This run uses the ASAP7 PDK with modified .lib files. The gates' delay, capacitance and power values were changed, so the results differ from those of the original ASAP7. The other PDK files (.lef, .gds, wire RC) are unchanged.

==> config.mk <==
export PLATFORM = asap7
export DESIGN_NAME = deltasigma_ctrl
export DESIGN_NICKNAME = d
export VERILOG_FILES = /design/src/rtl/deltasigma_ctrl.sv
export SDC_FILE = /design/constraint.sdc
export NUM_CORES = 1
export LEC_CHECK = 0
export BUFFER_PORTS_ARGS = -buffer_cell BUFx4_ASAP7_75t_R
export CORE_ASPECT_RATIO = 1.75
export CORE_MARGIN = 1
export CORE_UTILIZATION = 55
export CORNER = TC
export CTS_BUF_LIST = BUFx16f_ASAP7_75t_R
export DETAILED_ROUTE_END_ITERATION = 12
export PLACE_DENSITY = 0.78
export SLEW_MARGIN = 10
export SYNTH_ARGS = -nofsm -noshare
export SYNTH_HDL_FRONTEND = slang
export SYNTH_SLANG_ARGS = --single-unit
export TC_NLDM_LIB_FILES = /design/modified/asap7sc7p5t_AO_RVT_TT_nldm_211120.lib /design/modified/asap7sc7p5t_INVBUF_RVT_TT_nldm_220122.lib /design/modified/asap7sc7p5t_OA_RVT_TT_nldm_211120.lib /design/modified/asap7sc7p5t_SIMPLE_RVT_TT_nldm_211120.lib /design/modified/asap7sc7p5t_SEQ_RVT_TT_nldm_220123.lib
==> constraint.sdc <==
# times in ps, capacitances in fF
create_clock -name clk_i -period 260 [get_ports clk_i]
set_input_delay 78 -clock clk_i [delete_from_list [all_inputs] [get_ports clk_i]]
set_output_delay 78 -clock clk_i [all_outputs]
set_load 0.5 [all_outputs]
==> src/rtl/deltasigma_ctrl.sv <==
// Sequencer for a single-bit delta-sigma DAC modulator: trig prescaler, OSR sample hold and
// valid/ready double buffer. Define DELTASIGMA_CTRL_UNDERRUN_ZERO_EN to output zero on underrun.
module deltasigma_ctrl #(
  parameter int unsigned NB_BIT      = 32,
  parameter int unsigned PRESC_WIDTH = 16,
  parameter int unsigned OSR_WIDTH   = 16
) (
  input  logic                   clk_i,
  input  logic                   rst_n_i,
  input  logic                   enable_i,
  input  logic [PRESC_WIDTH-1:0] prescaler_i,
  input  logic [OSR_WIDTH-1:0]   osr_i,
  input  logic [NB_BIT-1:0]      data_i,
  input  logic                   data_en_i,
  output logic                   data_rdy_o,
  output logic                   ds_rst_o,
  output logic                   trig_o,
  output logic [NB_BIT-1:0]      data_o,
  output logic                   busy_o,
  output logic                   underrun_o,
  input  logic                   underrun_clr_i
);

  typedef enum logic [1:0] {StIdle, StPrime, StRun, StStop} state_e;

  state_e                 r_state;
  logic [PRESC_WIDTH-1:0] r_prescaler;
  logic [PRESC_WIDTH-1:0] r_presc_cnt;
  logic [OSR_WIDTH-1:0]   r_osr;
  logic [OSR_WIDTH-1:0]   r_osr_cnt;
  logic [NB_BIT-1:0]      r_active;
  logic [NB_BIT-1:0]      r_pending;
  logic                   r_pend_valid;
  logic                   r_underrun;

  logic w_running;
  logic w_trig;
  logic w_boundary;
  logic w_accept;
  logic w_underrun;

  assign w_running  = (r_state == StRun) || (r_state == StStop);
  assign w_trig     = w_running && (r_presc_cnt == '0);
  assign w_boundary = w_trig && (r_osr_cnt == '0);
  assign data_rdy_o = !r_pend_valid && ((r_state == StPrime) || (r_state == StRun));
  assign w_accept   = data_en_i && data_rdy_o;
  // A word accepted on the boundary itself bypasses into active and is not an underrun.
  assign w_underrun = (r_state == StRun) && w_boundary && !r_pend_valid && !w_accept;

  assign ds_rst_o   = !w_running;
  assign trig_o     = w_trig;
  assign data_o     = r_active;
  assign busy_o     = (r_state != StIdle);
  assign underrun_o = r_underrun;

  always_ff @(posedge clk_i or negedge rst_n_i) begin
    if (!rst_n_i) begin
      r_state      <= StIdle;
      r_prescaler  <= '0;
      r_presc_cnt  <= '0;
      r_osr        <= '0;
      r_osr_cnt    <= '0;
      r_active     <= '0;
      r_pending    <= '0;
      r_pend_valid <= 1'b0;
      r_underrun   <= 1'b0;
    end else begin
      if (w_underrun) begin
        r_underrun <= 1'b1;
      end else if (underrun_clr_i) begin
        r_underrun <= 1'b0;
      end

      if (w_running) begin
        if (w_trig) begin
          r_presc_cnt <= r_prescaler;
          r_osr_cnt   <= w_boundary ? r_osr : r_osr_cnt - 1'b1;
        end else begin
          r_presc_cnt <= r_presc_cnt - 1'b1;
        end
      end

      unique case (r_state)
        StIdle: begin
          if (enable_i) begin
            r_prescaler <= prescaler_i;
            r_osr       <= osr_i;
            r_state     <= StPrime;
          end
        end
        StPrime: begin
          if (!enable_i) begin
            r_pend_valid <= 1'b0;
            r_state      <= StIdle;
          end else if (r_pend_valid) begin
            r_active     <= r_pending;
            r_pend_valid <= 1'b0;
            r_presc_cnt  <= r_prescaler;
            r_osr_cnt    <= r_osr;
            r_state      <= StRun;
          end else if (w_accept) begin
            r_pending    <= data_i;
            r_pend_valid <= 1'b1;
          end
        end
        StRun: begin
          if (w_boundary) begin
            if (r_pend_valid) begin
              r_active     <= r_pending;
              r_pend_valid <= 1'b0;
            end else if (w_accept) begin
              r_active <= data_i;
            end else begin
`ifdef DELTASIGMA_CTRL_UNDERRUN_ZERO_EN
              r_active <= '0;
`else
              r_active <= r_active;
`endif
            end
          end else if (w_accept) begin
            r_pending    <= data_i;
            r_pend_valid <= 1'b1;
          end
          if (!enable_i) begin
            r_state <= StStop;
          end
        end
        StStop: begin
          // Finish the current OSR period, then park the modulator at zero.
          if (w_boundary) begin
            r_active     <= '0;
            r_pend_valid <= 1'b0;
            r_state      <= StIdle;
          end
        end
        default: r_state <= StIdle;
      endcase
    end
  end

endmodule

==> asap7_excerpts/config.mk <==
# Excerpt of asap7/config.mk
# A value set with ?= is a default, which the design's own settings replace.
export DONT_USE_CELLS          = *x1p*_ASAP7* *xp*_ASAP7*
export DONT_USE_CELLS          += SDF* ICG*
export IO_PLACER_H             ?= M4
export IO_PLACER_V             ?= M5
export PLACE_DENSITY ?= 0.60
export MIN_ROUTING_LAYER       ?= M2
export MIN_CLK_ROUTING_LAYER   ?= M4
export MAX_ROUTING_LAYER       ?= M7
==> asap7_excerpts/tech.lef <==
# Excerpt of asap7/lef/asap7_tech_1x_201209.lef
LAYER M1
  TYPE ROUTING ;
  DIRECTION VERTICAL ;
  PITCH 0.036 ;
  WIDTH 0.018 ;
END M1
LAYER M2
  TYPE ROUTING ;
  DIRECTION HORIZONTAL ;
  WIDTH 0.018 ;
  PITCH 0.045 0.036 ;
END M2
LAYER M3
  TYPE ROUTING ;
  DIRECTION VERTICAL ;
  PITCH 0.036 ;
  WIDTH 0.018 ;
END M3
LAYER M4
  TYPE ROUTING ;
  DIRECTION HORIZONTAL ;
  PITCH 0.048 ;
  WIDTH 0.024 ;
END M4
LAYER M5
  TYPE ROUTING ;
  DIRECTION VERTICAL ;
  PITCH 0.048 ;
  WIDTH 0.024 ;
END M5
LAYER M6
  TYPE ROUTING ;
  DIRECTION HORIZONTAL ;
  PITCH 0.064 ;
  WIDTH 0.032 ;
END M6
LAYER M7
  TYPE ROUTING ;
  DIRECTION VERTICAL ;
  PITCH 0.064 ;
  WIDTH 0.032 ;
  TYPE ROUTING ;
  DIRECTION VERTICAL ;
END M7
# Excerpt of asap7/lef/asap7sc7p5t_28_R_1x_220121a.lef
SITE asap7sc7p5t
  CLASS CORE ;
  SIZE 0.054 BY 0.270 ;
END asap7sc7p5t
==> asap7_excerpts/setRC.tcl <==
# Excerpt of asap7/setRC.tcl
# kohm/um and fF/um, for estimates until the routed wires are extracted.
set_layer_rc -layer M2 -resistance 4.62311E-02 -capacitance 1.84542E-01
set_layer_rc -layer M3 -resistance 3.63251E-02 -capacitance 1.53955E-01
set_layer_rc -layer M4 -resistance 2.03083E-02 -capacitance 1.89434E-01
set_layer_rc -layer M5 -resistance 1.93005E-02 -capacitance 1.71593E-01
set_layer_rc -layer M6 -resistance 1.18619E-02 -capacitance 1.76146E-01
set_layer_rc -layer M7 -resistance 1.25311E-02 -capacitance 1.47030E-01
set_wire_rc -signal -resistance 3.23151E-02 -capacitance 1.73323E-01
set_wire_rc -clock -resistance 5.13971E-02 -capacitance 1.44549E-01
==> asap7_excerpts/modified/cells.lib <==
/* Modified .lib (not the original ASAP7 values) */
/* An excerpt, not the whole library; the values are the modified ones that the flow read. Cells:
   for some kinds of gate, the type with the most total area after synthesis (run 1). It also covers
   part of the worst setup path after synthesis (run 1). Delay tables are given for some arcs of
   that path, cut to the rows and columns near its slews and loads. Where several tables fit an
   arc's edges, the slowest sets its delay; tables that set no delay on this path are left out.
   Further tables are examples, with their first few index points only. Units and nominal
   conditions, the same in each file, are given once. Everything else is left out. */
/* /design/modified/asap7sc7p5t_AO_RVT_TT_nldm_211120.lib (modified) */
library (asap7sc7p5t_AO_RVT_TT_nldm_211120) {
  delay_model : table_lookup;
  capacitive_load_unit (1,ff);
  leakage_power_unit : "1pW";
  time_unit : "1ps";
  voltage_unit : "1V";
  nom_voltage : 0.7;
  lu_table_template (delay_template_7x7_x1) {
    variable_1 : input_net_transition;
    variable_2 : total_output_net_capacitance;
  }
  power_lut_template (power_template_7x7_x1) {
    variable_1 : input_transition_time;
    variable_2 : total_output_net_capacitance;
  }
  cell (AO221x1_ASAP7_75t_R) {
    area : 0.1458;
    leakage_power () {
      value : 141.605;
    }
    pin (Y) {
      direction : output;
      function : "(A1 * A2) + (B1 * B2) + (C)";
      internal_power () {
        related_pin : "C";
        when : "(!A1 * !A2 * !B1 * !B2)";
        rise_power (power_template_7x7_x1) {
          index_1 ("5, 10");
          index_2 ("0.72, 1.44");
          values ( \
            "0.133683, 0.139058", \
            "0.130471, 0.135616" \
          );
        }
      }
    }
    pin (A1) {
      direction : input;
      capacitance : 0.542696;
      rise_capacitance : 0.534659;
      fall_capacitance : 0.542696;
    }
    pin (A2) {
      direction : input;
      capacitance : 0.503247;
      rise_capacitance : 0.500701;
      fall_capacitance : 0.503247;
    }
    pin (B1) {
      direction : input;
      capacitance : 0.595511;
      rise_capacitance : 0.595292;
      fall_capacitance : 0.595511;
    }
    pin (B2) {
      direction : input;
      capacitance : 0.557697;
      rise_capacitance : 0.557697;
      fall_capacitance : 0.551316;
    }
    pin (C) {
      direction : input;
      capacitance : 0.553907;
      rise_capacitance : 0.54654;
      fall_capacitance : 0.553907;
    }
  }
  cell (AO221x2_ASAP7_75t_R) {
    area : 0.16038;
    pin (Y) {
      direction : output;
      function : "(A1 * A2) + (B1 * B2) + (C)";
      timing () {
        related_pin : "B1";
        timing_sense : positive_unate;
        timing_type : combinational;
        when : "(A1 * !A2 * B2 * !C)";
        cell_fall (delay_template_7x7_x1) {
          index_1 ("5, 10");
          index_2 ("1.44, 2.88");
          values ( \
            "18.1023, 20.3395", \
            "18.7728, 21.0062" \
          );
        }
      }
    }
    pin (A1) {
      direction : input;
      capacitance : 0.542052;
      rise_capacitance : 0.534057;
      fall_capacitance : 0.542052;
    }
    pin (A2) {
      direction : input;
      capacitance : 0.502704;
      rise_capacitance : 0.500417;
      fall_capacitance : 0.502704;
    }
    pin (B1) {
      direction : input;
      capacitance : 0.595193;
      rise_capacitance : 0.594975;
      fall_capacitance : 0.595193;
    }
    pin (B2) {
      direction : input;
      capacitance : 0.557423;
      rise_capacitance : 0.557423;
      fall_capacitance : 0.551086;
    }
    pin (C) {
      direction : input;
      capacitance : 0.553475;
      rise_capacitance : 0.545913;
      fall_capacitance : 0.553475;
    }
  }
}
/* /design/modified/asap7sc7p5t_INVBUF_RVT_TT_nldm_220122.lib (modified) */
library (asap7sc7p5t_INVBUF_RVT_TT_nldm_211120) {
  lu_table_template (delay_template_7x7_x1) {
    variable_1 : input_net_transition;
    variable_2 : total_output_net_capacitance;
  }
  cell (BUFx12f_ASAP7_75t_R) {
    area : 0.26244;
    pin (Y) {
      direction : output;
      function : "A";
      timing () {
        related_pin : "A";
        timing_sense : positive_unate;
        timing_type : combinational;
        cell_fall (delay_template_7x7_x1) {
          index_1 ("5, 10, 20");
          index_2 ("5.76, 11.52, 23.04, 46.08");
          values ( \
            "13.3275, 15.2632, 18.492, 24.2178", \
            "14.8595, 16.8004, 20.0451, 25.7746", \
            "17.7304, 19.6642, 22.8864, 28.6193" \
          );
        }
      }
    }
    pin (A) {
      direction : input;
      capacitance : 2.48345;
      rise_capacitance : 2.48345;
      fall_capacitance : 2.48189;
    }
  }
  cell (BUFx2_ASAP7_75t_R) {
    area : 0.0729;
    leakage_power () {
      value : 271.488;
    }
    pin (Y) {
      direction : output;
      function : "A";
    }
    pin (A) {
      direction : input;
      capacitance : 0.566336;
      rise_capacitance : 0.566336;
      fall_capacitance : 0.566284;
    }
  }
  cell (INVx1_ASAP7_75t_R) {
    area : 0.04374;
    leakage_power () {
      value : 56.7863;
    }
    pin (Y) {
      direction : output;
      function : "!A";
      timing () {
        related_pin : "A";
        timing_sense : negative_unate;
        timing_type : combinational;
        cell_fall (delay_template_7x7_x1) {
          index_1 ("5, 10");
          index_2 ("1.44, 2.88");
          values ( \
            "4.53396, 7.06217", \
            "5.48618, 8.01187" \
          );
        }
      }
    }
    pin (A) {
      direction : input;
      capacitance : 0.650924;
      rise_capacitance : 0.650924;
      fall_capacitance : 0.650629;
    }
  }
}
/* /design/modified/asap7sc7p5t_OA_RVT_TT_nldm_211120.lib (modified) */
library (asap7sc7p5t_OA_RVT_TT_nldm_211120) {
  lu_table_template (delay_template_7x7_x1) {
    variable_1 : input_net_transition;
    variable_2 : total_output_net_capacitance;
  }
  power_lut_template (power_template_7x7_x1) {
    variable_1 : input_transition_time;
    variable_2 : total_output_net_capacitance;
  }
  cell (OA21x2_ASAP7_75t_R) {
    area : 0.10206;
    leakage_power () {
      value : 268.511;
    }
    pin (Y) {
      direction : output;
      function : "(A1 * B) + (A2 * B)";
      timing () {
        related_pin : "B";
        timing_sense : positive_unate;
        timing_type : combinational;
        when : "(A1 * !A2)";
        cell_rise (delay_template_7x7_x1) {
          index_1 ("5, 10, 20");
          index_2 ("1.44, 2.88");
          values ( \
            "14.8191, 17.3199", \
            "15.6016, 18.1013", \
            "17.158, 19.6537" \
          );
        }
      }
      internal_power () {
        related_pin : "B";
        when : "(!A1 * A2)";
        rise_power (power_template_7x7_x1) {
          index_1 ("5, 10, 20");
          index_2 ("1.44, 2.88, 5.76");
          values ( \
            "0.27976, 0.293279, 0.306996", \
            "0.273796, 0.286908, 0.300975", \
            "0.267056, 0.273126, 0.288404" \
          );
        }
      }
    }
    pin (A1) {
      direction : input;
      capacitance : 0.471481;
      rise_capacitance : 0.465073;
      fall_capacitance : 0.471481;
    }
    pin (A2) {
      direction : input;
      capacitance : 0.497157;
      rise_capacitance : 0.496335;
      fall_capacitance : 0.497157;
    }
    pin (B) {
      direction : input;
      capacitance : 0.486756;
      rise_capacitance : 0.486756;
      fall_capacitance : 0.480344;
    }
  }
}
/* /design/modified/asap7sc7p5t_SIMPLE_RVT_TT_nldm_211120.lib (modified) */
library (asap7sc7p5t_SIMPLE_RVT_TT_nldm_211120) {
  lu_table_template (delay_template_7x7_x1) {
    variable_1 : input_net_transition;
    variable_2 : total_output_net_capacitance;
  }
  cell (AND3x1_ASAP7_75t_R) {
    area : 0.08748;
    leakage_power () {
      value : 137.034;
    }
    pin (Y) {
      direction : output;
      function : "(A * B * C)";
      timing () {
        related_pin : "A";
        timing_sense : positive_unate;
        timing_type : combinational;
        cell_rise (delay_template_7x7_x1) {
          index_1 ("5, 10, 20");
          index_2 ("0.72, 1.44, 2.88");
          values ( \
            "14.6751, 17.2094, 21.5433", \
            "15.5433, 18.1092, 22.3934", \
            "17.4636, 19.9557, 24.2821" \
          );
        }
      }
    }
    pin (A) {
      direction : input;
      capacitance : 0.483599;
      rise_capacitance : 0.483064;
      fall_capacitance : 0.483599;
    }
    pin (B) {
      direction : input;
      capacitance : 0.453472;
      rise_capacitance : 0.453472;
      fall_capacitance : 0.443703;
    }
    pin (C) {
      direction : input;
      capacitance : 0.452878;
      rise_capacitance : 0.452878;
      fall_capacitance : 0.442207;
    }
  }
  cell (NAND2x1_ASAP7_75t_R) {
    area : 0.08748;
    leakage_power () {
      value : 186.12;
    }
    pin (Y) {
      direction : output;
      function : "(!A) + (!B)";
      timing () {
        related_pin : "B";
        timing_sense : negative_unate;
        timing_type : combinational;
        cell_rise (delay_template_7x7_x1) {
          index_1 ("5, 10");
          index_2 ("0.72, 1.44");
          values ( \
            "6.23006, 8.49712", \
            "7.51988, 9.74476" \
          );
        }
      }
    }
    pin (A) {
      direction : input;
      capacitance : 0.891165;
      rise_capacitance : 0.891165;
      fall_capacitance : 0.858574;
    }
    pin (B) {
      direction : input;
      capacitance : 0.891298;
      rise_capacitance : 0.889959;
      fall_capacitance : 0.891298;
    }
  }
  cell (NOR2x1_ASAP7_75t_R) {
    area : 0.08748;
    leakage_power () {
      value : 143.61;
    }
    pin (Y) {
      direction : output;
      function : "(!A * !B)";
      timing () {
        related_pin : "A";
        timing_sense : negative_unate;
        timing_type : combinational;
        cell_rise (delay_template_7x7_x1) {
          index_1 ("5, 10");
          index_2 ("0.72, 1.44");
          values ( \
            "7.97669, 10.388", \
            "9.26898, 11.6994" \
          );
        }
      }
    }
    pin (A) {
      direction : input;
      capacitance : 0.921251;
      rise_capacitance : 0.886644;
      fall_capacitance : 0.921251;
    }
    pin (B) {
      direction : input;
      capacitance : 0.935806;
      rise_capacitance : 0.935806;
      fall_capacitance : 0.933533;
    }
  }
  cell (OR3x1_ASAP7_75t_R) {
    area : 0.08748;
    leakage_power () {
      value : 191.646;
    }
    pin (Y) {
      direction : output;
      function : "(A) + (B) + (C)";
      timing () {
        related_pin : "B";
        timing_sense : positive_unate;
        timing_type : combinational;
        cell_fall (delay_template_7x7_x1) {
          index_1 ("5, 10, 20");
          index_2 ("1.44, 2.88, 5.76");
          values ( \
            "17.9969, 21.4293, 27.4003", \
            "18.6506, 22.0945, 28.0644", \
            "20.0409, 23.4828, 29.4536" \
          );
        }
      }
    }
    pin (A) {
      direction : input;
      capacitance : 0.715726;
      rise_capacitance : 0.715726;
      fall_capacitance : 0.713189;
    }
    pin (B) {
      direction : input;
      capacitance : 0.669205;
      rise_capacitance : 0.655509;
      fall_capacitance : 0.669205;
    }
    pin (C) {
      direction : input;
      capacitance : 0.669551;
      rise_capacitance : 0.654577;
      fall_capacitance : 0.669551;
    }
  }
  cell (TIEHIx1_ASAP7_75t_R) {
    area : 0.04374;
    leakage_power () {
      value : 1.0785;
    }
    pin (H) {
      direction : output;
      function : "1";
    }
  }
  cell (XNOR2x2_ASAP7_75t_R) {
    area : 0.16038;
    leakage_power () {
      value : 352.44;
    }
    pin (Y) {
      direction : output;
      function : "(A * B) + (!A * !B)";
      timing () {
        related_pin : "A";
        timing_sense : positive_unate;
        timing_type : combinational;
        when : "B";
        cell_rise (delay_template_7x7_x1) {
          index_1 ("5, 10, 20");
          index_2 ("1.44, 2.88");
          values ( \
            "12.2893, 14.3633", \
            "12.9372, 15.0109", \
            "14.1989, 16.2657" \
          );
        }
      }
    }
    pin (A) {
      direction : input;
      capacitance : 1.00183;
      rise_capacitance : 0.997445;
      fall_capacitance : 1.00183;
    }
    pin (B) {
      direction : input;
      capacitance : 0.968558;
      rise_capacitance : 0.968558;
      fall_capacitance : 0.860843;
    }
  }
}
/* /design/modified/asap7sc7p5t_SEQ_RVT_TT_nldm_220123.lib (modified) */
library (asap7sc7p5t_SEQ_RVT_TT_nldm_220123) {
  lu_table_template (delay_template_7x7) {
    variable_1 : input_net_transition;
    variable_2 : total_output_net_capacitance;
  }
  power_lut_template (passive_power_template_7x1) {
    variable_1 : input_transition_time;
  }
  cell (DFFASRHQNx1_ASAP7_75t_R) {
    area : 0.37908;
    leakage_power () {
      value : 502.086;
    }
    pin (QN) {
      direction : output;
      function : "IQN";
      timing () {
        related_pin : "CLK";
        timing_sense : non_unate;
        timing_type : rising_edge;
        cell_rise (delay_template_7x7) {
          index_1 ("5, 10, 20");
          index_2 ("0.72, 1.44, 2.88");
          values ( \
            "31.2845, 34.4483, 39.651", \
            "32.3365, 35.4993, 40.7055", \
            "34.3833, 37.5567, 42.7573" \
          );
        }
      }
    }
    pin (CLK) {
      direction : input;
      capacitance : 0.569366;
      rise_capacitance : 0.569366;
      fall_capacitance : 0.567148;
      internal_power () {
        when : "(!D * !RESETN * !SETN * !QN)";
        rise_power (passive_power_template_7x1) {
          index_1 ("5, 10");
          values ( \
            "0.232302, 0.229774" \
          );
        }
      }
    }
    pin (D) {
      direction : input;
      capacitance : 0.690865;
      rise_capacitance : 0.690865;
      fall_capacitance : 0.687269;
    }
    pin (RESETN) {
      direction : input;
      capacitance : 0.909942;
      rise_capacitance : 0.909942;
      fall_capacitance : 0.906909;
    }
    pin (SETN) {
      direction : input;
      capacitance : 1.32772;
      rise_capacitance : 1.32501;
      fall_capacitance : 1.32772;
    }
    ff (IQN,IQNN) {
      clear : "!SETN";
      clocked_on : "CLK";
      next_state : "!D";
      preset : "!RESETN";
    }
  }
}
Results with the modified .lib:
**Word-level counts from Yosys, hierarchy flattened**

Cells that the tools add are included.

- Bits in registers: 132
- Bits of input ports: 69

- Add/subtract/negate cells: 2
- Equal/unequal tests: 14
- Muxes and demuxes: 38
- Reductions and logical operators: 24

Operator list:

| cell | number |
|---|---|
| 32-bit two-way mux | 10 |
| 16-bit two-way mux | 11 |
| 32-bit one-hot mux with 3 select lines | 1 |
| 32-bit one-hot mux with 2 select lines | 1 |
| 16-bit logical NOT | 2 |
| 16-bit by 1-bit subtractor with 16-bit output, second input constant | 2 |
| 2-bit inequality test, second input constant | 8 |
| 2-bit two-way mux | 5 |
| 3-bit inequality test, second input constant | 3 |
| 1-bit two-way mux | 8 |
| 2-bit one-hot mux with 4 select lines | 1 |
| 4-bit AND reduction | 2 |
| 1-bit logical AND | 7 |
| 6-bit AND reduction | 1 |
| 2-bit nonzero test | 3 |
| 2-bit == test, second input constant | 2 |
| 1-bit logical NOT | 3 |
| 1-bit one-hot mux with 3 select lines | 1 |
| 3-bit AND reduction | 1 |
| 3-bit nonzero test | 1 |
| 2-bit by 1-bit == test with 1-bit output, second input constant | 1 |
| 2-bit logical NOT | 1 |
| 1-bit logical OR | 2 |
| 2-bit AND reduction | 1 |

**Logic depth before layout (Yosys ltp)**

Gate-level depths: netlist (run 1).

- Depth in word-level cells: 10
- Mapped depth: 9

**Least setup slack after synthesis (run 1)**

No wires, ideal clock.

- Kind: input to register
- Start: input port enable_i
- End: register r_pending[10]
- Arrival: 203.3 ps
- Slack: 45.5 ps
- Cell stages on the path: 8
- Path through: INVx1 -> OR3x1 -> OA211x2 -> AO221x2 -> BUFx12f -> BUFx12f -> NAND2x1 -> OA21x2

- Longest elaborated chain between the ends: 2

Ends and longest elaborated chain:

| item | RTL line | text |
|---|---|---|
| from (decl) | 10 | `input logic enable_i,` |
| 2-bit inequality test (no line) | n/a |  |
| 4-bit AND reduction (no line) | n/a |  |
| to (signal assigned) | 102 | `r_pending <= data_i;` |
| to (signal assigned) | 121 | `r_pending <= data_i;` |
| to (decl) | 32 | `logic [NB_BIT-1:0] r_pending;` |

No other way between the ends.
A chain may end at the register's enable or synchronous reset.

**Final worst setup path (run 1)**

- Start: register r_presc_cnt[11]
- End: output port trig_o

- Longest elaborated chain between the ends: 2

Ends and longest elaborated chain:

| item | RTL line | text |
|---|---|---|
| from (decl) | 28 | `logic [PRESC_WIDTH-1:0] r_presc_cnt;` |
| from (signal assigned) | 76 | `r_presc_cnt <= r_prescaler;` |
| from (signal assigned) | 79 | `r_presc_cnt <= r_presc_cnt - 1'b1;` |
| from (signal assigned) | 98 | `r_presc_cnt <= r_prescaler;` |
| 16-bit logical NOT | 43 | `assign w_trig = w_running && (r_presc_cnt == '0);` |
| 1-bit logical AND | 43 |  |
| to (decl) | 17 | `output logic trig_o,` |

No other way between the ends.

**The excerpt's cells in the synthesized netlist (run 1)**

Cells by type:

| cell type | number | area of all instances (sq um) |
|---|---|---|
| DFFASRHQNx1 | 132 | 50.039 |
| OA21x2 | 74 | 7.552 |
| AO221x1 | 40 | 5.832 |
| NAND2x1 | 57 | 4.986 |
| INVx1 | 91 | 3.980 |
| NOR2x1 | 36 | 3.149 |
| BUFx2 | 25 | 1.822 |
| XNOR2x2 | 11 | 1.764 |
| AND3x1 | 16 | 1.400 |
| BUFx12f | 4 | 1.050 |
| OR3x1 | 7 | 0.612 |
| AO221x2 | 1 | 0.160 |
| TIEHIx1 | 1 | 0.044 |
| other types (21) | 150 | 17.146 |
| all cells | 645 | 99.538 |

**Slew, load and delay along the worst setup path after synthesis (run 1)**

No wires, ideal clock.

- Kind: input to register
- Input arrival: 78.0 ps

Arcs:

| cell type | pins | edge in and out | input transition (ps) | output load (fF) | cell delay (ps) | output arrival (ps) |
|---|---|---|---|---|---|---|
| INVx1 | A to Y | rise to fall | 0.0 | 2.52 | 5.5 | 83.5 |
| OR3x1 | B to Y | fall to fall | 9.8 | 3.19 | 22.7 | 106.2 |
| OA211x2 | A2 to Y | fall to fall | 16.3 | 0.60 | 22.0 | 128.2 |
| AO221x2 | B1 to Y | fall to fall | 8.6 | 2.48 | 20.2 | 148.4 |
| BUFx12f | A to Y | fall to fall | 9.9 | 14.84 | 17.7 | 166.1 |
| BUFx12f | A to Y | fall to fall | 11.7 | 8.91 | 16.4 | 182.6 |
| NAND2x1 | B to Y | fall to rise | 8.7 | 0.49 | 6.5 | 189.0 |
| OA21x2 | B to Y | rise to rise | 9.8 | 0.69 | 14.3 | 203.3 |

- Arrival: 203.3 ps
- Data required time: 248.8 ps
- Slack: 45.5 ps

Results with the modified .lib:
==> metrics.yaml, run 1 <==
synth:
  syn_avg_cell_area_sq_um: 0.1543
  synthFlopType: "DFFASRHQNx1"
  synth_cells: 645
  syn_area_sq_um: 99.54
  synth_cell_types: 34
  ys_seq_area_share_pct: 50.27
  async_reset_ff_share_pct: 100.0
  synth_seq_cells: 132
  yosysWarnings: 1
setup_path:
  critPathArrivalTime_ps: 175
  cp.required_ps: 182
  critPathLaunchType: "flip-flop"
  crit_path_end_kind: "primary output"
  critical_path_class: "reg -> out"
  critPathMaxFanout: 5
  reg2reg_setup_slack_ps: 32
timing:
  tns_ps: 0
  slew_headroom_pct: 56.75
  finalMaxSlewViolations: 0
  holdWs_ps: 30.93
  worst_pin_slew_ps: 138.4
  fin_crit_ps: 253.3
  fin_crit_sh_pct: 97.44
  skew_ps: 6.267
  finalHoldViolations: 0
  fmax_mhz: 3947
  rsz0062_at_grt: "no"
  setup_viol_count_final: 0
routing:
  dr.pass1.iters: 6
  dr_wl_m4_microns: 194
  viasPerCell: 6.828
  drt_iter0_markers: 236
  wl_m3_microns: 1036
  drt-wirelength-per-cell_microns: 1.894
  wirelength_microns: 1951
  wl_m2_microns: 642
  antenna_left: 0
  top_layer: "M5"
  vias: 7033
  drc: 0
die:
  core_sq_um: 177.2
  initial_core_util_pct: 56.17
  ioPinCount: 106
  die_h_microns: 19.80
  dieArea_sq_um: 240.9
  die_w_microns: 12.17
  rows: 65
final_layout:
  n_fill_cell: 864
  synthToLayoutAreaGrowth_pct: 25.72
  postLayoutCoreUtil_pct: 70.61
  num-nets-final: 957
  n_antenna_cell: 0
  drive_gt1_share_pct: 32.11
pwr:
  power.leakage_nw: 152.2
  ir_worst_vdd_mv: 10.09
  p_per_area_nw_per_um2: 24880
worst_hold_path:
  hp-class: "reg -> reg"
global_route:
  grt_first_pass_wirelength_microns: 3145
  grt-ovfl-total: 0
  grt_use_total_pct: 10.07
  grt_max_degree: 65
  grt_pass1_vias: 6499
cts:
  path_clk_slew_ps: 10
  clock-sinks: 132
  cts_buffers: 17
  cts_tree: "built"
  cts_root_buffer: "BUFx16f"
  clk-insertion-delay-late_ps: 50
  max-clock-path-buffers: 2
  ctsHtreeMaxLevel: 4
placement:
  hpwlAfterDp_microns: 1409
  portBuffers: 105
  gp_congestion: 0.5338
run_status:
  status: "finished clean"
run:
  cap_violations: 0
## registers in the layout, summed over array words and instances (netlist names)
name	count
r_pend_valid	1
r_osr_cnt	16
r_prescaler	16
r_osr	16
underrun_o	1
data_o	32
r_state	2
r_presc_cnt	16
r_pending	32
## cell usage in the layout, fill, tap and decap left out, types with 7 or more instances in the layout
cell type / instances
OA211x2: 13
AND3x1: 16
AND2x2: 10
NOR2x1: 36
OR3x1: 7
TIEHIx1: 132
INVx1: 91
OA21x2: 74
BUFx6f: 9
BUFx16f: 17
AO21x1: 55
BUFx4: 105
AO221x1: 40
AND4x1: 9
DFFASRHQNx1: 132
XNOR2x2: 11
NAND2x1: 57
AOI21x1: 7
BUFx3: 17
## timing repair
action	4_1_cts	5_1_grt
setup buffers	3	8
hold buffers	0	0
resized for setup	1	0
endpoints found under the setup margin	1	1
pin swaps	0	1
gates cloned	0	0
hold endpoints to repair	0	0
## worst paths after layout
| check | end | cells after the start | from |
|---|---|---|---|
| worst max-delay path | trig_o | 4 | r_presc_cnt[11] |
| worst min-delay path | r_osr_cnt[14] | 1 | r_osr[14] |
| worst max register to register | r_pending[8] | 7 | r_presc_cnt[0] |
| worst min register to register | r_osr_cnt[14] | 1 | r_osr[14] |
| max in group asynchronous | r_presc_cnt[4] | 2 | rst_n_i |
| min in group asynchronous | data_o[11] | 1 | rst_n_i |
## synth_stat cells, types with 6 or more instances
| cell | number | area share [%] |
|---|---|---|
| AND2x2 | 10 | 0.88 |
| AND3x1 | 16 | 1.4 |
| AND4x1 | 9 | 0.92 |
| AO21x1 | 55 | 4.8 |
| AO221x1 | 40 | 5.9 |
| AOI21x1 | 7 | 0.82 |
| AOI22x1 | 6 | 0.88 |
| BUFx2 | 25 | 1.8 |
| BUFx6f | 9 | 1.3 |
| DFFASRHQNx1 | 132 | 50 |
| INVx1 | 91 | 4.0 |
| NAND2x1 | 57 | 5.0 |
| NOR2x1 | 36 | 3.2 |
| OA211x2 | 13 | 1.5 |
| OA21x2 | 74 | 7.6 |
| OR3x1 | 7 | 0.62 |
| XNOR2x2 | 11 | 1.8 |
## cell families after synthesis
group                  share of synthesized area, %
other                                       0.04394
AO/OA/AOI/OAI                                 24.05
AND/OR/NAND/NOR                               14.79
buffers and inverters                         8.261
XOR/XNOR                                      2.578
flip-flops                                    50.27
## per-layer routing
metal	vias to the layer above	global-route usage, %
M7	-	0
M6	0	0
M5	0	3.863
M4	79	2.410
M3	461	21.58
M2	3926	21.41
M1	2567	-
## final cells by class
cell class / count / area, sq um / share of cell area (%)
Multi-Input combinational cell: 382 / 41.23 / 32.95
Clock buffer: 17 / 5.453 / 4.357
Clock inverter: 14 / 1.283 / 1.025
Sequential cell: 132 / 50.04 / 39.99
Tie cell: 132 / 5.774 / 4.614
Timing Repair Buffer: 131 / 13.52 / 10.80
Tap cell: 130 / 3.791 / 3.029
Inverter: 92 / 4.053 / 3.239
## critical path: stages (launching register included)
cell         delay (ps)
DFFASRHQNx1          44
AND4x1               24
AND3x4               19
AND2x2               18
BUFx4                20
## power by group
part | internal (W) | switching (W)
Sequential | 0.000902 | 0.000228
Clock | 0.000455 | 0.000337
Combinational | 0.000801 | 0.000391
## metrics by stage
step           total power, W  cells  setup slack (ps)  cell area [sq um]
6_report             0.003113   1030             6.655              125.1
5_1_grt              0.003204   1030             1.038              125.1
4_1_cts              0.003108   1022             1.607              124.4
3_5_place_dp         0.002297    988             17.84              117.4
3_3_place_gp         0.002274    988             21.71              117.4
2_1_floorplan        0.002043    776             45.51              105.3
Note: power is estimated with default switching activity, not from simulation.
==> inputs of run 2 (changes only) <==
Settings changed: ABC_AREA from default to 1, PLACE_DENSITY 0.78 to 0.77.
Results with the modified .lib:
==> metrics.yaml, run 2 <==
timing:
  finalMaxSlewViolations: 0  # unchanged
  fin_crit_ps: 257.7  # was 253.3 ps
  fmax_mhz: 3881  # was 3947 MHz
  slew_headroom_pct: 67.68  # was 56.75%
  fin_crit_sh_pct: 99.10  # was 97.44%
  finalHoldViolations: 0  # unchanged
  holdWs_ps: 29.72  # was 30.93 ps
  worst_pin_slew_ps: 103.4  # was 138.4 ps
  rsz0062_at_grt: "yes"  # was no
  skew_ps: 14.37  # was 6.267 ps
  setup_viol_count_final: 0  # unchanged
cts:
  clock-sinks: 132  # unchanged
  ctsHtreeMaxLevel: 4  # unchanged
  path_clk_slew_ps: 10  # about the same
  clk-insertion-delay-late_ps: 57  # was 50 ps
  max-clock-path-buffers: 2  # unchanged
  cts_tree: "built"  # unchanged
  ctsHoldBuffers: 0  # unchanged
  cts_root_buffer: "BUFx16f"  # unchanged
  cts_buffers: 17  # unchanged
run_status:
  status: "finished clean"  # unchanged
routing:
  drt-wirelength-per-cell_microns: 1.895  # was 1.894 microns
  dr_wl_m4_microns: 162  # was 194 microns
  drc: 0  # unchanged
  wl_m2_microns: 794  # was 642 microns
  viasPerCell: 6.751  # was 6.828
  dr.pass1.iters: 4  # was 6
  drt_iter0_markers: 95  # was 236
  top_layer: "M5"  # unchanged
  antenna_left: 0  # unchanged
  vias: 8540  # was 7033
  wirelength_microns: 2397  # was 1951 microns
  wl_m3_microns: 1369  # was 1036 microns
synth:
  synth_cells: 866  # was 645
  synth_compound_area_share_pct: 31.10  # was 24.05%
  syn_area_sq_um: 120.8  # was 99.54 sq um
  synth_comb_area_leader: "compound AO/OA/AOI/OAI gates"  # unchanged
  ys_seq_area_share_pct: 41.42  # was 50.27%
  synth-xor-area-share_pct: 1.328  # was 2.578%
  synthAdderAreaFrac_pct: 0  # unchanged
  synth_most_common_cell: "DFFASRHQNx1"  # unchanged
  synth_cell_types: 34  # unchanged
  synth_top_area_share_pct: 41.42  # was 50.27%
  synthSimpleGateAreaFrac_pct: 17.98  # was 14.79%
  yosysWarnings: 1  # unchanged
  synth_area_leaders: "DFFASRHQNx1, AOI21x1, OAI21x1"  # was DFFASRHQNx1, OA21x2, AO221x1
  yosysTopAreaCell: "DFFASRHQNx1"  # unchanged
  yosys-top-cells-count: "DFFASRHQNx1, INVx1, AOI21x1"  # was DFFASRHQNx1, INVx1, OA21x2
  syn_avg_cell_area_sq_um: 0.1395  # was 0.1543 sq um
  synth_seq_cells: 132  # unchanged
  synthFlopType: "DFFASRHQNx1"  # unchanged
  async_reset_ff_share_pct: 100.0  # unchanged
placement:
  placed_area_sq_um: 139.9  # was 117.4 sq um
  dp.cells: 1224  # was 988
  hpwlAfterDp_microns: 1756  # was 1409 microns
  portBuffers: 105  # unchanged
  gp_congestion: 0.5320  # was 0.5338
final_layout:
  synthToLayoutAreaGrowth_pct: 22.04  # was 25.72%
  final_cell_mix: "DFFASRHQNx1, TIEHIx1, INVx1"  # was DFFASRHQNx1, TIEHIx1, BUFx4
  final_area_sq_um: 147.4  # was 125.1 sq um
  drive_gt1_share_pct: 29.08  # was 32.11%
  postLayoutCoreUtil_pct: 68.17  # was 70.61%
  n_antenna_cell: 0  # unchanged
  n_fill_cell: 1125  # was 864
  layout.cells.non_filler: 1265  # was 1030
  num-nets-final: 1179  # was 957
setup_path:
  critPathMaxFanout: 4  # was 5
  critPathLaunchType: "flip-flop"  # unchanged
  critical_path_class: "reg -> out"  # unchanged
  slowest_stage: "DFFASRHQNx1"  # unchanged
  r2r_cells: 10  # was 7
  slowest_delay_ps: 41  # was 44 ps
  crit_path_end_kind: "primary output"  # unchanged
  cp.required_ps: 182  # about the same
  critPathArrivalTime_ps: 180  # was 175 ps
  path_cells: "NAND2x2 -> NOR2x2 -> NAND2x2 -> NOR2x2 -> NAND2x1 -> INVx1 -> BUFx4f"  # was AND4x1 -> AND3x4 -> AND2x2 -> BUFx4
pwr:
  p_per_area_nw_per_um2: 8640  # was 24880 nW/um^2
  ir_worst_vdd_mv: 6.142  # was 10.09 mV
  power.leakage_nw: 218.5  # was 152.2 nW
die:
  initial_core_util_pct: 55.86  # was 56.17%
  die_h_microns: 21.60  # was 19.80 microns
  ioPinCount: 106  # unchanged
  core_sq_um: 216.3  # was 177.2 sq um
  rows: 72  # was 65
  dieArea_sq_um: 285.2  # was 240.9 sq um
  die_w_microns: 13.20  # was 12.17 microns
worst_hold_path:
  hp-class: "reg -> reg"  # unchanged
  hold_path_depth: 1  # unchanged
global_route:
  grt_first_pass_wirelength_microns: 3984  # was 3145 microns
  grt_max_degree: 51  # was 65
  grt_use_total_pct: 10.86  # was 10.07%
  grt-ovfl-total: 0  # unchanged
  grt_pass1_vias: 8187  # was 6499
run:
  cap_violations: 0  # unchanged
==> run 2: final cells by class <==
| cell class | instances | area [sq um] | share of cell area (%) |
|---|---|---|---|
| flip-flops and latches | 132 | 50.04 | 33.94 |
| repair buffers | 147 | 15.10 | 10.25 |
| multi-input cells | 569 | 61.13 | 41.47 |
| well taps | 144 | 4.199 | 2.848 |
| clock inverters | 13 | 0.7873 | 0.5341 |
| tie cells | 132 | 5.774 | 3.917 |
| inverters | 111 | 4.928 | 3.343 |
| clock buffers | 17 | 5.453 | 3.699 |
==> run 2: critical path: cells and delay by family (launching register included) <==
kind / cells / cell delay [ps]
AND/OR/NAND/NOR: 5 / 59
flip-flops: 1 / 41
buffers and inverters: 2 / 21
==> run 2: final timing paths <==
| path | from | to | slack, ps |
|---|---|---|---|
| min in group asynchronous | rst_n_i | r_prescaler[3] | 42 |
| max in group asynchronous | rst_n_i | data_o[5] | 137 |
| worst max register to register | r_presc_cnt[2] | data_o[29] | 15 |
| worst min-delay path | r_prescaler[14] | r_presc_cnt[14] | 30 |
| worst min register to register | r_prescaler[14] | r_presc_cnt[14] | 30 |
| worst max-delay path | r_presc_cnt[2] | trig_o | 2 |
==> run 2: per-layer routing <==
layer	vias up	track usage [%]
M1	3251	-
M2	4816	21.64
M3	415	25.06
M4	58	2.416
M5	0	3.504
M6	0	0
M7	-	0
==> run 2: repair_timing <==
action / 4_1_cts / 5_1_grt
setup buffers: 8 / 3
setup endpoints to repair: 1 / 3
pin swaps: 5 / 5
gates resized for setup: 3 / 4
==> run 2: kinds of logic (layout without fill, tap and decap cells) <==
kind of cell | count (synthesis) | in the layout
compound gates | 345 | 345
xor+xnor | 10 | 10
buf+inv | 164 | 288
flops | 132 | 132
other cells | 1 | 132
simple gates | 214 | 214
==> run 2: power by group <==
group | leakage (nW) | total (W) | switching [W] | internal (W)
Sequential | 39.3 | 0.000392 | 0.00000539 | 0.000387
Clock | 18.1 | 0.000735 | 0.000301 | 0.000434
Combinational | 161 | 0.000147 | 0.0000837 | 0.0000627
==> run 2: metrics by stage <==
stage	total power [W]	worst slack, ps	TNS (ps)
final	0.001274	2.337	0
after detailed placement	0.0005451	25.81	0
after CTS	0.001282	0.3952	0
after global routing	0.001312	-4.121	-4.121
after global placement	0.0005434	27.01	0
after floorplan	0.0004905	42.86	0
==> inputs of run 3 (changes only) <==
Settings changed: CORE_ASPECT_RATIO 1.75 to 2, CORE_UTILIZATION 55 to 60, PLACE_DENSITY 0.77 to 0.83.
Results with the modified .lib:
==> metrics.yaml, run 3 (synthesis gave the netlist of run 2 again) <==
setup_path:
  slowest_delay_ps: 45  # was 41 ps
  path_cells: "BUFx16f -> AND2x4 -> INVx1 -> BUFx4"  # was NAND2x2 -> NOR2x2 -> NAND2x2 -> NOR2x2 -> NAND2x1 -> INVx1 -> BUFx4f
  cp.required_ps: 182  # about the same
  critPathLaunchType: "flip-flop"  # unchanged
  cp_num_buf_inv: 3  # was 2
  crit_path_end_kind: "primary output"  # unchanged
  critPathArrivalTime_ps: 181  # was 180 ps
  critical_path_class: "reg -> out"  # unchanged
  critPathMaxFanout: 43  # was 4
  slowest_stage: "DFFASRHQNx1"  # unchanged
  crit_family: "buffers and inverters"  # was simple AND/OR/NAND/NOR gates
timing:
  holdWs_ps: 28.81  # was 29.72 ps
  finalHoldViolations: 0  # unchanged
  worst_pin_slew_ps: 109.0  # was 103.4 ps
  fmax_mhz: 3861  # was 3881 MHz
  fin_crit_ps: 259.0  # was 257.7 ps
  tns_ps: 0  # unchanged
  finalWorstSetupSlack_ps: 0.9752  # was 2.337 ps
  fin_crit_sh_pct: 99.62  # was 99.10%
  slew_headroom_pct: 65.95  # was 67.68%
  setup_viol_count_final: 0  # unchanged
  skew_ps: 8.743  # was 14.37 ps
  finalMaxSlewViolations: 0  # unchanged
placement:
  portBuffers: 105  # unchanged
  hpwlAfterDp_microns: 1753  # was 1756 microns
  gp_congestion: 0.5439  # was 0.5320
  dp.cells: 1223  # was 1224
  preCtsSetupSlack_ps: 20.18  # was 25.81 ps
routing:
  viasPerCell: 6.899  # was 6.751
  wirelength_microns: 2489  # was 2397 microns
  vias: 8741  # was 8540
  drt-wirelength-per-cell_microns: 1.964  # was 1.895 microns
  drc: 0  # unchanged
  wl_m3_microns: 1336  # was 1369 microns
  wl_m2_microns: 803  # was 794 microns
  drt_iter0_markers: 172  # was 95
  dr.pass1.iters: 4  # unchanged
  antenna_left: 0  # unchanged
  dr_wl_m4_microns: 282  # was 162 microns
die:
  die_h_microns: 22.07  # was 21.60 microns
  rows: 74  # was 72
  dieArea_sq_um: 265.5  # was 285.2 sq um
  ioPinCount: 106  # unchanged
  core_sq_um: 199.6  # was 216.3 sq um
  die_w_microns: 12.03  # was 13.20 microns
  initial_core_util_pct: 60.52  # was 55.86%
cts:
  path_clk_slew_ps: 11  # was 10 ps
  max-clock-path-buffers: 2  # unchanged
  cts_tree: "built"  # unchanged
  clk-insertion-delay-late_ps: 52  # was 57 ps
  ctsHtreeMaxLevel: 4  # unchanged
  ctsHoldBuffers: 0  # unchanged
  cts_buffers: 17  # unchanged
  cts_root_buffer: "BUFx16f"  # unchanged
  clock-sinks: 132  # unchanged
global_route:
  grt_max_degree: 47  # was 51
  grt-ovfl-total: 0  # unchanged
  grt_pass1_vias: 8312  # was 8187
  grt_first_pass_wirelength_microns: 4097  # was 3984 microns
  grt_use_total_pct: 11.83  # was 10.86%
pwr:
  ir_worst_vdd_mv: 5.811  # was 6.142 mV
  power.leakage_nw: 217.5  # was 218.5 nW
  p_per_area_nw_per_um2: 8662  # was 8640 nW/um^2
final_layout:
  layout.cells.non_filler: 1267  # was 1265
  num-nets-final: 1176  # was 1179
  synthToLayoutAreaGrowth_pct: 21.85  # was 22.04%
  postLayoutCoreUtil_pct: 73.74  # was 68.17%
  final_cell_mix: "DFFASRHQNx1, TIEHIx1, INVx1"  # unchanged
  n_antenna_cell: 0  # unchanged
  drive_gt1_share_pct: 28.87  # was 29.08%
run_status:
  status: "finished clean"  # unchanged
worst_hold_path:
  hp-class: "reg -> reg"  # unchanged
run:
  cap_violations: 0  # unchanged
run 3: cell types whose count changed in the layout (fill, tap and decap cells not counted):
cell / change
BUFx16f: +1
NAND2x2: -1
NOR2x1: +1
AND2x4: +1
BUFx3: -1
INVx1: -1
INVx5: -1
AND2x2: -1
BUFx10: -2
NOR2x2: -1
BUFx6f: -1
NAND2x1: +1
INVx2: +3
run 3: layout make-up:
class	instances	area [sq um]
Multi-Input combinational cell	569	61.08
Fill cell	1024	52.42
Sequential cell	132	50.04
Timing Repair Buffer	144	14.78
Tie cell	132	5.774
Clock buffer	17	5.453
Inverter	111	4.928
Tap cell	148	4.316
Clock inverter	14	0.8165
run 3: through the flow:
stage                     area [sq um]  power (W)
after floorplan                  126.5  0.0004905
after global placement           139.4  0.0005426
after detailed placement         139.4  0.0005443
after CTS                        146.4   0.001280
after global routing             147.2   0.001307
final                            147.2   0.001275
run 3: routing by layer:
metal	global-route usage [%]	up-vias	share of wire (%)
M1	-	3246	-
M5	3.245	0	2.7
M6	0	0	0
M3	25.14	607	54
M2	25.98	4814	32
M7	0	-	0
M4	3.503	74	11
run 3: worst reg2reg max path, delay by kind of cell (launching register included):
kind	cells	stage delay, ps
and+or+nand+nor	6	125
DFF	1	49
buffers and inverters	2	38
AOI/OAI and AO/OA	2	17
run 3: path summary, 6_finish.rpt:
path,start,to,slack (ps),cells past startpoint
max in group asynchronous,rst_n_i,r_presc_cnt[9],133,2
max,r_state[1],busy_o,1,4
min in group asynchronous,rst_n_i,r_pending[15],44,1
max reg2reg,r_osr_cnt[0],r_pending[14],14,10
min,r_osr[1],r_osr_cnt[1],29,1
min reg2reg,r_osr[1],r_osr_cnt[1],29,1
run 3: where the power goes:
group / internal (W) / leakage (nW) / switching (W) / total (W)
logic: 0.0000619 / 160 / 0.0000841 / 0.000146
registers: 0.000387 / 39.3 / 0.00000556 / 0.000393
clock network: 0.000434 / 18.1 / 0.000302 / 0.000736
run 3: what timing repair did:
item                       CTS  global route
gates resized for setup      5             4
setup endpoints to repair    2             2
hold endpoints to repair     0             0
setup buffers                5             8
pin swaps                    2             5
